--- src/rtl/stream_demux_router.sv ---
// -----------------------------------------------------------------------------
// stream_demux_router
//
// Purpose:
//   1:N request router. One upstream req/gnt stream carries a destination
//   index; each accepted beat is registered in a single-entry output stage and
//   presented on exactly one of NumOut downstream req/gnt ports. Outstanding
//   transactions are counted from accept until rsp_done_i, and the destination
//   is locked while any are outstanding so responses come back in order.
//
// Ports:
//   clk_i       in   clock
//   rst_i       in   synchronous active-high reset
//   req_i       in   upstream request valid
//   sel_i       in   destination index, sampled with req_i
//   data_i      in   upstream payload
//   gnt_o       out  upstream grant (transfer on req_i && gnt_o)
//   req_o       out  one-hot downstream request
//   data_o      out  downstream payload, shared by all ports
//   gnt_i       in   downstream grants
//   rsp_done_i  in   one pulse per completed response from the locked port
//   err_o       out  sticky error flag (only with STREAM_DEMUX_ROUTER_ERR_EN)
//   idle_o      out  no buffered entry and nothing outstanding
//
// Optional feature:
//   Define STREAM_DEMUX_ROUTER_ERR_EN to add err_o. It is set by an accept
//   with an out-of-range sel_i or by rsp_done_i while nothing is outstanding,
//   and is cleared only by reset.
// -----------------------------------------------------------------------------
module stream_demux_router #(
    parameter int  NumOut   = 4,
    parameter type DataType = logic,
    parameter int  MaxTrans = 8
) (
    input  logic                      clk_i,
    input  logic                      rst_i,
    input  logic                      req_i,
    input  logic [$clog2(NumOut)-1:0] sel_i,
    input  DataType                   data_i,
    output logic                      gnt_o,
    output logic [NumOut-1:0]         req_o,
    output DataType                   data_o,
    input  logic [NumOut-1:0]         gnt_i,
    input  logic                      rsp_done_i,
`ifdef STREAM_DEMUX_ROUTER_ERR_EN
    output logic                      err_o,
`endif
    output logic                      idle_o
);

    localparam int SelW     = $clog2(NumOut);
    localparam int CntWidth = $clog2(MaxTrans + 1);

    // Widened by one bit so the range check is meaningful for any NumOut.
    localparam logic [SelW:0]         NumOutW = (SelW + 1)'(NumOut);
    localparam logic [CntWidth-1:0]   MaxCnt  = CntWidth'(MaxTrans);

    typedef enum logic {
        ST_EMPTY = 1'b0,
        ST_FULL  = 1'b1
    } stage_t;

    stage_t              r_stage;
    stage_t              w_stage_nxt;
    logic [SelW-1:0]     r_buf_sel;
    DataType             r_buf_data;
    logic [SelW-1:0]     r_lock_sel;
    logic [CntWidth-1:0] r_cnt;

    logic w_buf_vld;
    logic w_drain;
    logic w_sel_ok;
    logic w_accept;
    logic w_load;
    logic w_rsp;

    assign w_buf_vld = (r_stage == ST_FULL);
    // Only the grant of the port we are presenting on can drain the stage.
    assign w_drain   = w_buf_vld && gnt_i[r_buf_sel];
    assign w_sel_ok  = ({1'b0, sel_i} < NumOutW);

    // Independent of req_i so upstream may wait on gnt_o before raising req.
    assign gnt_o = (!w_buf_vld || w_drain)
                && (r_cnt < MaxCnt)
                && ((r_cnt == '0) || (sel_i == r_lock_sel));

    assign w_accept = req_i && gnt_o;
    // Out-of-range destinations are consumed and dropped.
    assign w_load   = w_accept && w_sel_ok;
    // A response with nothing outstanding must not wrap the counter.
    assign w_rsp    = rsp_done_i && (r_cnt != '0);

    always_comb begin
        w_stage_nxt = r_stage;
        if (w_load) begin
            w_stage_nxt = ST_FULL;
        end else if (w_drain) begin
            w_stage_nxt = ST_EMPTY;
        end
    end

    always_ff @(posedge clk_i) begin
        if (rst_i) begin
            r_stage    <= ST_EMPTY;
            r_buf_sel  <= '0;
            r_buf_data <= '0;
            r_lock_sel <= '0;
            r_cnt      <= '0;
        end else begin
            r_stage <= w_stage_nxt;
            if (w_load) begin
                r_buf_sel  <= sel_i;
                r_buf_data <= data_i;
                r_lock_sel <= sel_i;
            end
            case ({w_load, w_rsp})
                2'b10:   r_cnt <= r_cnt + CntWidth'(1);
                2'b01:   r_cnt <= r_cnt - CntWidth'(1);
                default: r_cnt <= r_cnt;
            endcase
        end
    end

`ifdef STREAM_DEMUX_ROUTER_ERR_EN
    logic r_err;

    always_ff @(posedge clk_i) begin
        if (rst_i) begin
            r_err <= 1'b0;
        end else if ((w_accept && !w_sel_ok) || (rsp_done_i && (r_cnt == '0))) begin
            r_err <= 1'b1;
        end
    end

    assign err_o = r_err;
`endif

    always_comb begin
        req_o = '0;
        if (w_buf_vld) begin
            req_o[r_buf_sel] = 1'b1;
        end
    end

    assign data_o = w_buf_vld ? r_buf_data : DataType'('0);
    assign idle_o = !w_buf_vld && (r_cnt == '0);

endmodule

--- config.mk ---
export PLATFORM = asap7
export DESIGN_NAME = stream_demux_router
export DESIGN_NICKNAME = d
export VERILOG_FILES = /design/src/rtl/stream_demux_router.sv
export SDC_FILE = /design/constraint.sdc
export NUM_CORES = 1
export LEC_CHECK = 0
export BUFFER_PORTS_ARGS = -buffer_cell BUFx2_ASAP7_75t_R
export CAP_MARGIN = 5
export CORE_MARGIN = 0.75
export CORE_UTILIZATION = 44
export CORNER = BC
export CTS_BUF_LIST = BUFx2_ASAP7_75t_R
export CTS_CLUSTER_DIAMETER = 15
export CTS_CLUSTER_SIZE = 10
export DETAILED_ROUTE_END_ITERATION = 8
export GPL_TIMING_DRIVEN = 1
export PLACE_DENSITY_LB_ADDON = 0.25
export SYNTH_ARGS = -nofsm -noshare
export SYNTH_HDL_FRONTEND = slang
export SYNTH_SLANG_ARGS = --single-unit
--- constraint.sdc ---
# times in ps, capacitances in fF
create_clock -name clk_i -period 240 [get_ports clk_i]
set_input_delay 48 -clock clk_i [delete_from_list [all_inputs] [get_ports clk_i]]
set_output_delay 48 -clock clk_i [all_outputs]
set_load 2 [all_outputs]
== Word level (Yosys, flattened, before mapping) ==
Index checks and enable logic that the tools add are counted.
Widths: inputs -> output; s select.
Operators by class
  add/subtract/negate cells: 2
  multiplexer cells: 9
  $lt $le $gt $ge: 3
  eq/ne operators: 3
  reductions and logical operators: 14
Operators by type and width (number)
  $pmux 4 s2: 1
  $logic_and 1x1->1: 7
  $mux 1: 5
  $add 4x1->4 const B: 1
  $logic_not 4->1: 1
  $lt 4x4->1 const B: 1
  $mux 4: 1
  $reduce_bool 2->1: 2
  $reduce_bool 4->1: 1
  $sub 4x1->4 const B: 1
  $lt 2x3->1 const B: 1
  $bmux 1 s2: 1
  $demux 1 s2: 1
  $eq 2x1->1 const B: 1
  $eq 2x2->1: 1
  $eq 2x2->1 const B: 1
  $ge 2x1->1 const B: 1
  $logic_or 1x1->1: 2
  $logic_not 1->1: 1
Storage, ports and cells
  output and inout port bits: 7
  bits in registers: 8
  input port bits: 11

== Depth between registers and ports, before layout ==
Gate-level depths: netlist of the first run.
  depth in word-level cells: 9
  mapped depth: 11

== Worst setup path before layout of the first run ==
No wires, ideal clock.
  kind: register -> register
  start point: reg r_stage
  end point: reg r_cnt[2]
  period minus slack after synthesis: 243.5 ps
  stages on the path, launching flop included: 10
  buffers on the path: 1
  arrival: 228.4 ps
  setup slack: -3.5 ps
  required time: 224.9 ps
  setup time: 15.1 ps
  cell sequence: DFFHQNx1 -> INVx1 -> OA211x2 -> AO221x2 -> OA21x2 -> BUFx6f -> FAx1 -> OR4x1 -> AND4x1 -> AO21x1
On the way
  cells in the longest elaborated chain, start to end: 7
  elaborated cells on any way between the ends: 10
  classes of those cells: eq/ne: 2; mux: 1; reduce/logical: 7
RTL lines
  from (decl): RTL line 63  | stage_t r_stage;
  from (signal assigned): RTL line 110  | r_stage <= w_stage_nxt;
  $logic_not 1->1 or $logic_and 1x1->1 (tied branches): RTL line 83, 79
  $logic_or 1x1->1 *: RTL line 83  | assign gnt_o = (!w_buf_vld || w_drain)
  $logic_and 1x1->1 *: RTL line 84  | && (r_cnt < MaxCnt)
  $logic_and 1x1->1 *: RTL line 85  | && ((r_cnt == '0) || (sel_i == r_lock_sel));
  $logic_and 1x1->1 *: RTL line 87  | assign w_accept = req_i && gnt_o;
  $eq 2x1->1 or $eq 2x2->1 (tied branches): RTL line 116  | case ({w_load, w_rsp})
  $pmux 4 s2 or $reduce_bool 2->1 (tied branches)
  to (signal assigned): RTL line 117  | 2'b10: r_cnt <= r_cnt + CntWidth'(1);
  to (signal assigned): RTL line 118  | 2'b01: r_cnt <= r_cnt - CntWidth'(1);
  to (signal assigned): RTL line 119  | default: r_cnt <= r_cnt;
  to (decl): RTL line 68  | logic [CntWidth-1:0] r_cnt;
Mark *: on every way between the ends. The rest lies on a longest branch, timed or not.
A chain may end at the register's enable or synchronous reset.

== Worst setup path after layout of the first run ==
  start point: reg r_lock_sel[0]
  end point: reg r_cnt[2]
On the way
  cells in the longest elaborated chain, start to end: 9
  elaborated cells on any way between the ends: 13
  classes of those cells: eq/ne: 3; mux: 3; reduce/logical: 7
RTL lines
  from (decl): RTL line 67  | logic [SelW-1:0] r_lock_sel;
  from (signal assigned): RTL line 114  | r_lock_sel <= sel_i;
  $bmux 1 s2
  $mux 1
  $logic_and 1x1->1
  $logic_or 1x1->1
  $logic_and 1x1->1
  $logic_and 1x1->1 *: RTL line 85
  $logic_and 1x1->1 *: RTL line 87
  $eq 2x1->1 or $eq 2x2->1 (tied branches): RTL line 116
  $pmux 4 s2 or $reduce_bool 2->1 (tied branches)
Mark *: on every way between the ends. The rest lies on a longest branch, timed or not. The select of a mux whose other input is x is not followed.

==> flow_metrics.tcl, run 1 <==
set metrics [dict create \
    outcome "completed" \
    drt_first_pass_iters 1 \
    end_kind "flip-flop" \
    cp_data_arrival_time_ps 253 \
    path_cells "XNOR2x1 -> OR3x1 -> AO221x2 -> OA21x2 -> FAx1 -> OR4x1 -> AND4x1 -> AO21x1" \
    fmax_mhz 4320 \
    ant_nets 0 \
    fp.dieH_um 5.90 \
    critPathTopFamily "compound AO/OA/AOI/OAI gates" \
    synthTopCellsByCount "INVx1 (12), DFFHQNx1 (8), NAND2x1 (7), OA211x2 (7), NOR2x1 (4)" \
    die_area_um2 34.8 \
    clk_pin_slew_ps 14 \
    placed_area_um2 10.7 \
    fin_crit_ps 231 \
    yosysWarnings 1 \
    fin_worst_skew_ps 1.69 \
    setup_viol 0 \
    route.detailed.drc 0 \
    cts_hold_buffers 0 \
    synth_area_leader_cell "DFFHQNx1" \
    n_antenna_cell 0 \
    syn_area_per_cell_um2 0.120 \
    cts_max_level 1 \
    stdcell_count 127 \
    io_pins 18 \
    grt.total_usage_pct 6.17 \
    cts_max_path_buffers 2 \
    drt_iter0_markers 0 \
    crit_required_ps 261 \
    vias 719 \
    pre_cts_ws_ps 3.13 \
    drive_gt1_share_pct 50.5 \
    cts_tree "done" \
    cap_violations 0 \
    row_count 16 \
    synth_cells 71 \
    rrSetupSlack_ps 9 \
    cp-start-kind "flip-flop" \
    start_util_pct 45.1 \
    grt_max_degree 9 \
    wl_per_cell_um 1.25 \
    p_leak_nw 6.88 \
    synth_fp_nets 83 \
    slew_headroom_pct 88.0 \
    hold_violations 0 \
    slowest_stage "DFFHQNx2" \
    ys_ff_latch 8 \
    gr-total-overflow 0 \
    dp_cells 122 \
    die_x_um 5.90 \
    drv_slew 0 \
    critPathKind "flip-flop to flip-flop" \
    ys_async_sr_fraction_pct 0 \
    design_area_um2 11.1 \
    grt_pass1_wl_um 274 \
    clock_latency_ps 28 \
    crit_fanout 8 \
    cts_root_buffer "BUFx2" \
    yosysMostFrequentCell "INVx1" \
    nets 108 \
    area_growth_pct 30.6 \
    io_buffer_count 17 \
    yosysSeqAreaShare_pct 27.4 \
    synthFlopType "DFFHQNx1" \
    gp_congestion 0.496 \
    cts_buffers 3 \
    ir_worst_vdd_mv 7.00 \
    fin_total_pwr_mw 0.404 \
    synth_top_area_share_pct 27.4 \
    hpwlAfterDp_um 127 \
    worst_slack_ps 8.64 \
    p_per_area_nw_per_um2 36300 \
    tightestPinTransition_ps 38.6 \
    worst-path-buf-inv 0 \
    setup-tns-final_ps 0 \
    hold_path.class "input port to flip-flop" \
    rsz0062_at_grt "false" \
    synth_cell_type_count 22 \
    min_period_over_period_pct 96.4 \
    synth_area_leaders "DFFHQNx1 (27%), OA211x2 (9.6%), NAND2x1 (7.2%)" \
    via_per_inst 5.66 \
    max_stage_delay_ps 55 \
    fp.coreArea_um2 18.9 \
    clkSinkCount 8 \
    drt_wl_total_um 159 \
    syn_area_um2 8.52 \
    grt_pass1_vias 651 \
]
layout by cell type, fill, tap and decap left out:
cell      netlist  final
NOR2x2          1      1
AO21x1          3      3
DFFHQNx1        8      5
BUFx3           0      7
AND2x2          3      3
AOI211x1        2      2
NAND2x2         1      1
OA211x2         7      7
XNOR2x1         2      2
AO21x2          1      1
AND4x1          2      2
OR4x1           2      2
AND3x1          3      3
OR3x1           2      2
DFFHQNx2        0      3
NOR2x1          4      4
INVx1          12     12
AOI21x1         2      2
BUFx2           0     20
FAx1            1      1
OA21x2          3      3
NAND2x1         7      7
AO221x2         1      1
INVx3           1      1
where the power goes:
group / internal, mW / total (mW) / switching (mW)
clock: 0.0220 / 0.0415 / 0.0195
combinational: 0.127 / 0.246 / 0.119
sequential: 0.0863 / 0.116 / 0.0301
total: 0.236 / 0.404 / 0.168
cells by family after synthesis:
logic type	share of synthesized area, %
AOI/OAI and AO/OA	26.2
adders and majority gates	2.40
buffers and inverters	12.2
DFF	27.4
xor gates and xnor gates	4.11
and+or+nand+nor	27.7
worst reg2reg max path, stage by stage (launching register included):
cell and delay, ps:
DFFHQNx2 55, XNOR2x1 21, OR3x1 20, AO221x2 29
OA21x2 22, FAx1 22, OR4x1 20, AND4x1 23
AO21x1 12
state kept, by name (all words and copies together), names as in the netlist:
register	cells
r_buf_data	1
r_cnt	4
r_lock_sel	2
r_stage	1
through the flow:
step | hold slack, ps | utilization, %
after floorplan | 43.3 | -
after detailed placement | 48.7 | 56.6
after global placement | 48.1 | 56.6
final | 31.4 | 58.9
after global routing | 31.4 | 58.9
after CTS | 31.3 | 59.3
cell type report:
| class | instances | area (µm²) |
|---|---|---|
| Clock buffer | 4 | 0.292 |
| Fill cell | 107 | 7.77 |
| Inverter | 13 | 0.598 |
| Multi-Input combinational cell | 47 | 5.15 |
| Sequential cell | 8 | 2.38 |
| Tap cell | 32 | 0.933 |
| Timing Repair Buffer | 23 | 1.78 |
final timing paths:
kind / start / end / cells past startpoint
setup / recovery: r_lock_sel[0]$_SDFFE_PP0P_ / r_cnt[2]$_SDFFE_PP0P_ / 8
setup reg to reg: r_lock_sel[0]$_SDFFE_PP0P_ / r_cnt[2]$_SDFFE_PP0P_ / 8
hold / removal: rst_i / r_cnt[3]$_SDFFE_PP0P_ / 2
hold reg to reg: r_cnt[1]$_SDFFE_PP0P_ / r_cnt[1]$_SDFFE_PP0P_ / 1
layer usage:
metal	global-route usage (%)	part of all wire (%)	up-vias	wire [µm]
M6	0	0	0	0
M4	3.08	11	9	18
M1	-	-	282	-
M2	13.6	39	382	62
M5	1.92	2.5	0	4
M3	11.6	46	46	73
M7	0	0	-	0
what timing repair did:
| action | CTS | global route |
|---|---|---|
| setup buffers | 2 | 0 |
| cloned | 0 | 0 |
| gates resized for setup | 2 | 1 |
| setup endpoints to repair | 1 | 1 |
| pin swaps | 0 | 3 |
No activity file was read; power rests on OpenSTA's default activity.
==> run 2, diff against run 1 <==
Settings changed: CORE_UTILIZATION 44 to 48.
==> run 2 against run 1 <==
Against the previous run:
- register-to-register slack hardly changed
- die area shrank 6.3%
- via count fell by 4.6%
- global-route usage grew 0.40 points
- non-clock buffer count stayed put
- critical endpoint is now gnt_o
==> flow_metrics.tcl, run 2 (synthesized netlist as in run 1, its figures left out) <==
set metrics [dict create \
    max_stage_delay_ps 50 \
    final_cell_mix "BUFx2 (21), INVx1 (12), NAND2x1 (7), OA211x2 (7)" \
    clock_latency_ps 28 \
    fp.dieH_um 5.71 \
    n_antenna_cell 0 \
    fin_worst_skew_ps 2.20 \
    placed_area_um2 10.5 \
    start_util_pct 50.6 \
    area_growth_pct 30.6 \
    final_util_pct 66.1 \
    cts_tree "done" \
    drv_slew 0 \
    drt_wl_total_um 159 \
    fin_crit_ps 235 \
    ir_worst_vdd_mv 9.52 \
    row_count 15 \
    design_area_um2 11.1 \
    tightestPinTransition_ps 40.5 \
    cts_max_path_buffers 2 \
    final_common_cell "BUFx2" \
    grt_max_degree 10 \
    setup_viol 0 \
    grt_pass1_wl_um 274 \
    drt_first_pass_iters 2 \
    hold_violations 0 \
    pre_cts_ws_ps 1.47 \
    gp_congestion 0.498 \
    grt_pass1_vias 670 \
    slew_headroom_pct 87.4 \
    slowest_stage "DFFHQNx2" \
    cap_violations 0 \
    drive_gt1_share_pct 50.5 \
    biggestRegsByFlops "r_cnt x4, r_lock_sel x2" \
    largest_reg_flops 4 \
    path_cells "INVx1 -> OA211x2 -> AO221x2 -> BUFx6f -> INVx4 -> BUFx3" \
    dp_cells 118 \
    cp_data_arrival_time_ps 187 \
    cp-start-kind "flip-flop" \
    clk_pin_slew_ps 13 \
    min_period_over_period_pct 98.1 \
    ant_nets 0 \
    hold_path.class "input port to flip-flop" \
    stdcell_count 125 \
    wl_per_cell_um 1.27 \
    cts_buffers 3 \
    worst-path-buf-inv 4 \
    io_pins 18 \
    hpwlAfterDp_um 122 \
    critPathTopFamily "compound AO/OA/AOI/OAI gates" \
    critPathKind "flip-flop to primary output" \
    top_register "r_cnt" \
    via_per_inst 5.49 \
    clkSinkCount 8 \
    worst_slack_ps 4.51 \
    nets 108 \
    die_area_um2 32.6 \
    fmax_mhz 4250 \
    fin_hold_ws_ps 31.1 \
    io_buffer_count 17 \
    die_x_um 5.71 \
    vias 686 \
    end_kind "primary output" \
    p_per_area_nw_per_um2 37600 \
    drt_iter0_markers 14 \
    rsz0062_at_grt "false" \
    p_leak_nw 6.88 \
    fin_total_pwr_mw 0.418 \
    gr-total-overflow 0 \
    route.detailed.drc 0 \
    outcome "completed" \
    cts_root_buffer "BUFx2" \
    crit_required_ps 192 \
    setup-tns-final_ps 0 \
    crit_fanout 5 \
    grt.total_usage_pct 6.57 \
    cts_max_level 1 \
    fp.coreArea_um2 16.8 \
]
## run 2: cell count changes in the layout (fill, tap and decap cells not counted)
cell / delta
BUFx2: +1
BUFx6f: +1
INVx4: +1
INVx3: -1
BUFx3: -2
## run 2: timing repair
item | CTS | global route
hold buffers | 0 | 0
gates resized for setup | 2 | 3
endpoints found under the setup margin | 1 | 1
pin swaps | 0 | 2
setup buffers | 1 | 2
## run 2: metal layers
layer | global-route usage (%) | up-vias | wire [µm]
M5 | 2.92 | 0 | 7
M4 | 2.29 | 16 | 10
M7 | 0 | - | 0
M1 | - | 283 | -
M6 | 0 | 0 | 0
M2 | 14.5 | 349 | 67
M3 | 12.3 | 38 | 74
## run 2: final cells by class
type | instances | area, µm²
well taps | 30 | 0.875
inverters | 13 | 0.612
multi-input cells | 47 | 5.15
repair buffers | 23 | 1.82
clock buffers | 4 | 0.292
flip-flops and latches | 8 | 2.38
fillers | 113 | 5.72
## run 2: report_power, final
group,switching [mW],leakage (nW),internal (mW)
clock,0.0182,0.174,0.0220
combinational,0.123,5.29,0.138
sequential,0.0303,1.42,0.0864
## run 2: worst paths after layout
kind / from / end / slack [ps] / cells past startpoint
min: rst_i / r_stage$_SDFFE_PP0P_ / 31 / 2
max: r_stage$_SDFFE_PP0P_ / gnt_o / 5 / 6
min reg2reg: r_cnt[1]$_SDFFE_PP0P_ / r_cnt[1]$_SDFFE_PP0P_ / 49 / 1
max reg2reg: r_stage$_SDFFE_PP0P_ / r_cnt[2]$_SDFFE_PP0P_ / 8 / 8
## run 2: worst reg2reg max path: cells and delay by family, from the launching register on
| kind | cells | stage delay (ps) |
|---|---|---|
| flops | 1 | 50 |
| fa+ha+maj | 1 | 23 |
| compound gates | 4 | 94 |
| buf+inv | 1 | 13 |
| simple gates | 2 | 43 |
==> run 3, diff against run 2 <==
Settings changed: RECOVER_POWER from default to 100.
==> run 3 against run 2 <==
Against the previous run:
- worst hold slack unchanged
- maximum frequency increased by 0.52%
- setup slack improved by 1.2 ps
- critical path depth unchanged
- sequential power about the same
- sequential share of layout area increased by 0.11 points
- clock power about the same
- first-iteration DRC count decreased by 21%
- routed wire length unchanged
- critical endpoint unchanged
- largest cell class unchanged
- largest power group unchanged
==> flow_metrics.tcl, run 3 (synthesized netlist as in run 1, its figures left out) <==
set metrics [dict create \
    top_register "r_cnt" \
    fp.dieH_um 5.71 \
    final_common_cell "BUFx2" \
    cts_root_buffer "BUFx2" \
    max_stage_delay_ps 50 \
    cts_tree "done" \
    die_x_um 5.71 \
    tightestPinTransition_ps 48.4 \
    fin_worst_skew_ps 2.20 \
    setup-tns-final_ps 0 \
    drv_slew 0 \
    drt_iter0_markers 11 \
    critPathTopFamily "compound AO/OA/AOI/OAI gates" \
    critPathKind "flip-flop to primary output" \
    start_util_pct 50.6 \
    crit_fanout 5 \
    cap_violations 0 \
    end_kind "primary output" \
    cts_hold_buffers 0 \
    gr-total-overflow 0 \
    fmax_mhz 4270 \
    n_antenna_cell 0 \
    rr_endpoint "r_cnt[2]$_SDFFE_PP0P_" \
    ir_worst_vdd_mv 9.51 \
    hpwlAfterDp_um 122 \
    io_buffer_count 17 \
    reg2regPathDepth 8 \
    final_cell_mix "BUFx2 (21), INVx1 (12), NAND2x1 (8)" \
    cp.depth 6 \
    fin_total_pwr_mw 0.415 \
    worst-path-buf-inv 4 \
    clock_latency_ps 28 \
    cp_data_arrival_time_ps 186 \
    grt_pass1_wl_um 274 \
    critPathCapture "gnt_o" \
    fp.coreArea_um2 16.8 \
    cts_max_path_buffers 2 \
    area_growth_pct 30.0 \
    grt_pass1_vias 670 \
    drive_gt1_share_pct 49.5 \
    stdcell_count 125 \
    min_from "rst_i" \
    cp-start-kind "flip-flop" \
    path_cells "INVx1 -> OA211x2 -> AO221x2 -> BUFx6f -> INVx4 -> BUFx3" \
    slowest_stage "DFFHQNx2" \
    hold_violations 0 \
    drt_wl_total_um 159 \
    crit_start "r_stage$_SDFFE_PP0P_" \
    slew_headroom_pct 84.9 \
    largest_reg_flops 4 \
    clk_pin_slew_ps 13 \
    hold_path.class "input port to flip-flop" \
    reg2reg_from "r_stage$_SDFFE_PP0P_" \
    die_area_um2 32.6 \
    gp_congestion 0.498 \
    p_per_area_nw_per_um2 37500 \
    cts_max_level 1 \
    via_per_inst 5.51 \
    wl_per_cell_um 1.27 \
    p_leak_nw 6.81 \
    vias 689 \
    setup_viol 0 \
    dp_cells 118 \
    row_count 15 \
    grt.total_usage_pct 6.57 \
    min_period_over_period_pct 97.6 \
    clkSinkCount 8 \
    ant_nets 0 \
    route.detailed.drc 0 \
    drt_first_pass_iters 2 \
    io_pins 18 \
    cts_buffers 3 \
    rsz0062_at_grt "false" \
    fin_crit_ps 234 \
    outcome "completed" \
    grt_max_degree 10 \
    holdPathStages 2 \
    crit_required_ps 192 \
    nets 108 \
    rrSetupSlack_ps 8 \
    biggestRegsByFlops "r_cnt x4, r_lock_sel x2" \
]
run 3: changes by cell type in the layout (fill, tap and decap cells not counted):
cell	delta
NAND2x1	+1
NAND2x2	-1
run 3: metal layers:
metal | wire, µm | GRT usage [%]
M4 | 10 | 2.29
M6 | 0 | 0
M7 | 0 | 0
M3 | 74 | 12.3
M5 | 7 | 2.92
M2 | 67 | 14.5
run 3: worst min-delay path by stage:
stage                            endpoint
finish               r_stage$_SDFFE_PP0P_
global route         r_stage$_SDFFE_PP0P_
CTS                  r_stage$_SDFFE_PP0P_
detailed placement  r_cnt[1]$_SDFFE_PP0P_
global placement    r_cnt[1]$_SDFFE_PP0P_
floorplan           r_cnt[1]$_SDFFE_PP0P_
run 3: timing repair:
item / CTS / global route
gates resized for setup: 2 / 3
pin swaps: 0 / 2
setup buffers: 1 / 2
setup endpoints to repair: 1 / 1
run 3: through the flow:
| stage | hold WS [ps] | area [µm²] | setup WS, ps | util, % |
|---|---|---|---|---|
| after floorplan | 43.3 | 8.53 | 0.643 | - |
| after global placement | 47.9 | 10.5 | 6.35 | 62.2 |
| after CTS | 31.5 | 10.9 | 0.669 | 64.6 |
| after detailed placement | 48.2 | 10.5 | 1.47 | 62.2 |
| after global routing | 31.2 | 11.1 | 1.33 | 65.7 |
| final | 31.1 | 11.1 | 5.72 | 65.7 |
run 3: power breakdown:
part,internal (mW),leakage (nW),switching (mW)
logic,0.137,5.22,0.121
clock network,0.0220,0.174,0.0182
registers,0.0864,1.42,0.0303
total,0.246,6.81,0.169
run 3: area by class of cell:
class / count / area, µm²
Clock buffer: 4 / 0.292
Timing Repair Buffer: 23 / 1.82
Inverter: 13 / 0.612
Tap cell: 30 / 0.875
Sequential cell: 8 / 2.38
Multi-Input combinational cell: 47 / 5.09
Fill cell: 113 / 5.77
run 3: worst reg2reg max path: cells and delay by family (launching register included):
family,cells,stage delay (ps)
AO/OA/AOI/OAI,4,94
buffers and inverters,1,13
AND/OR/NAND/NOR,2,43
adder cells (fa/ha/maj),1,23
flip-flops,1,50
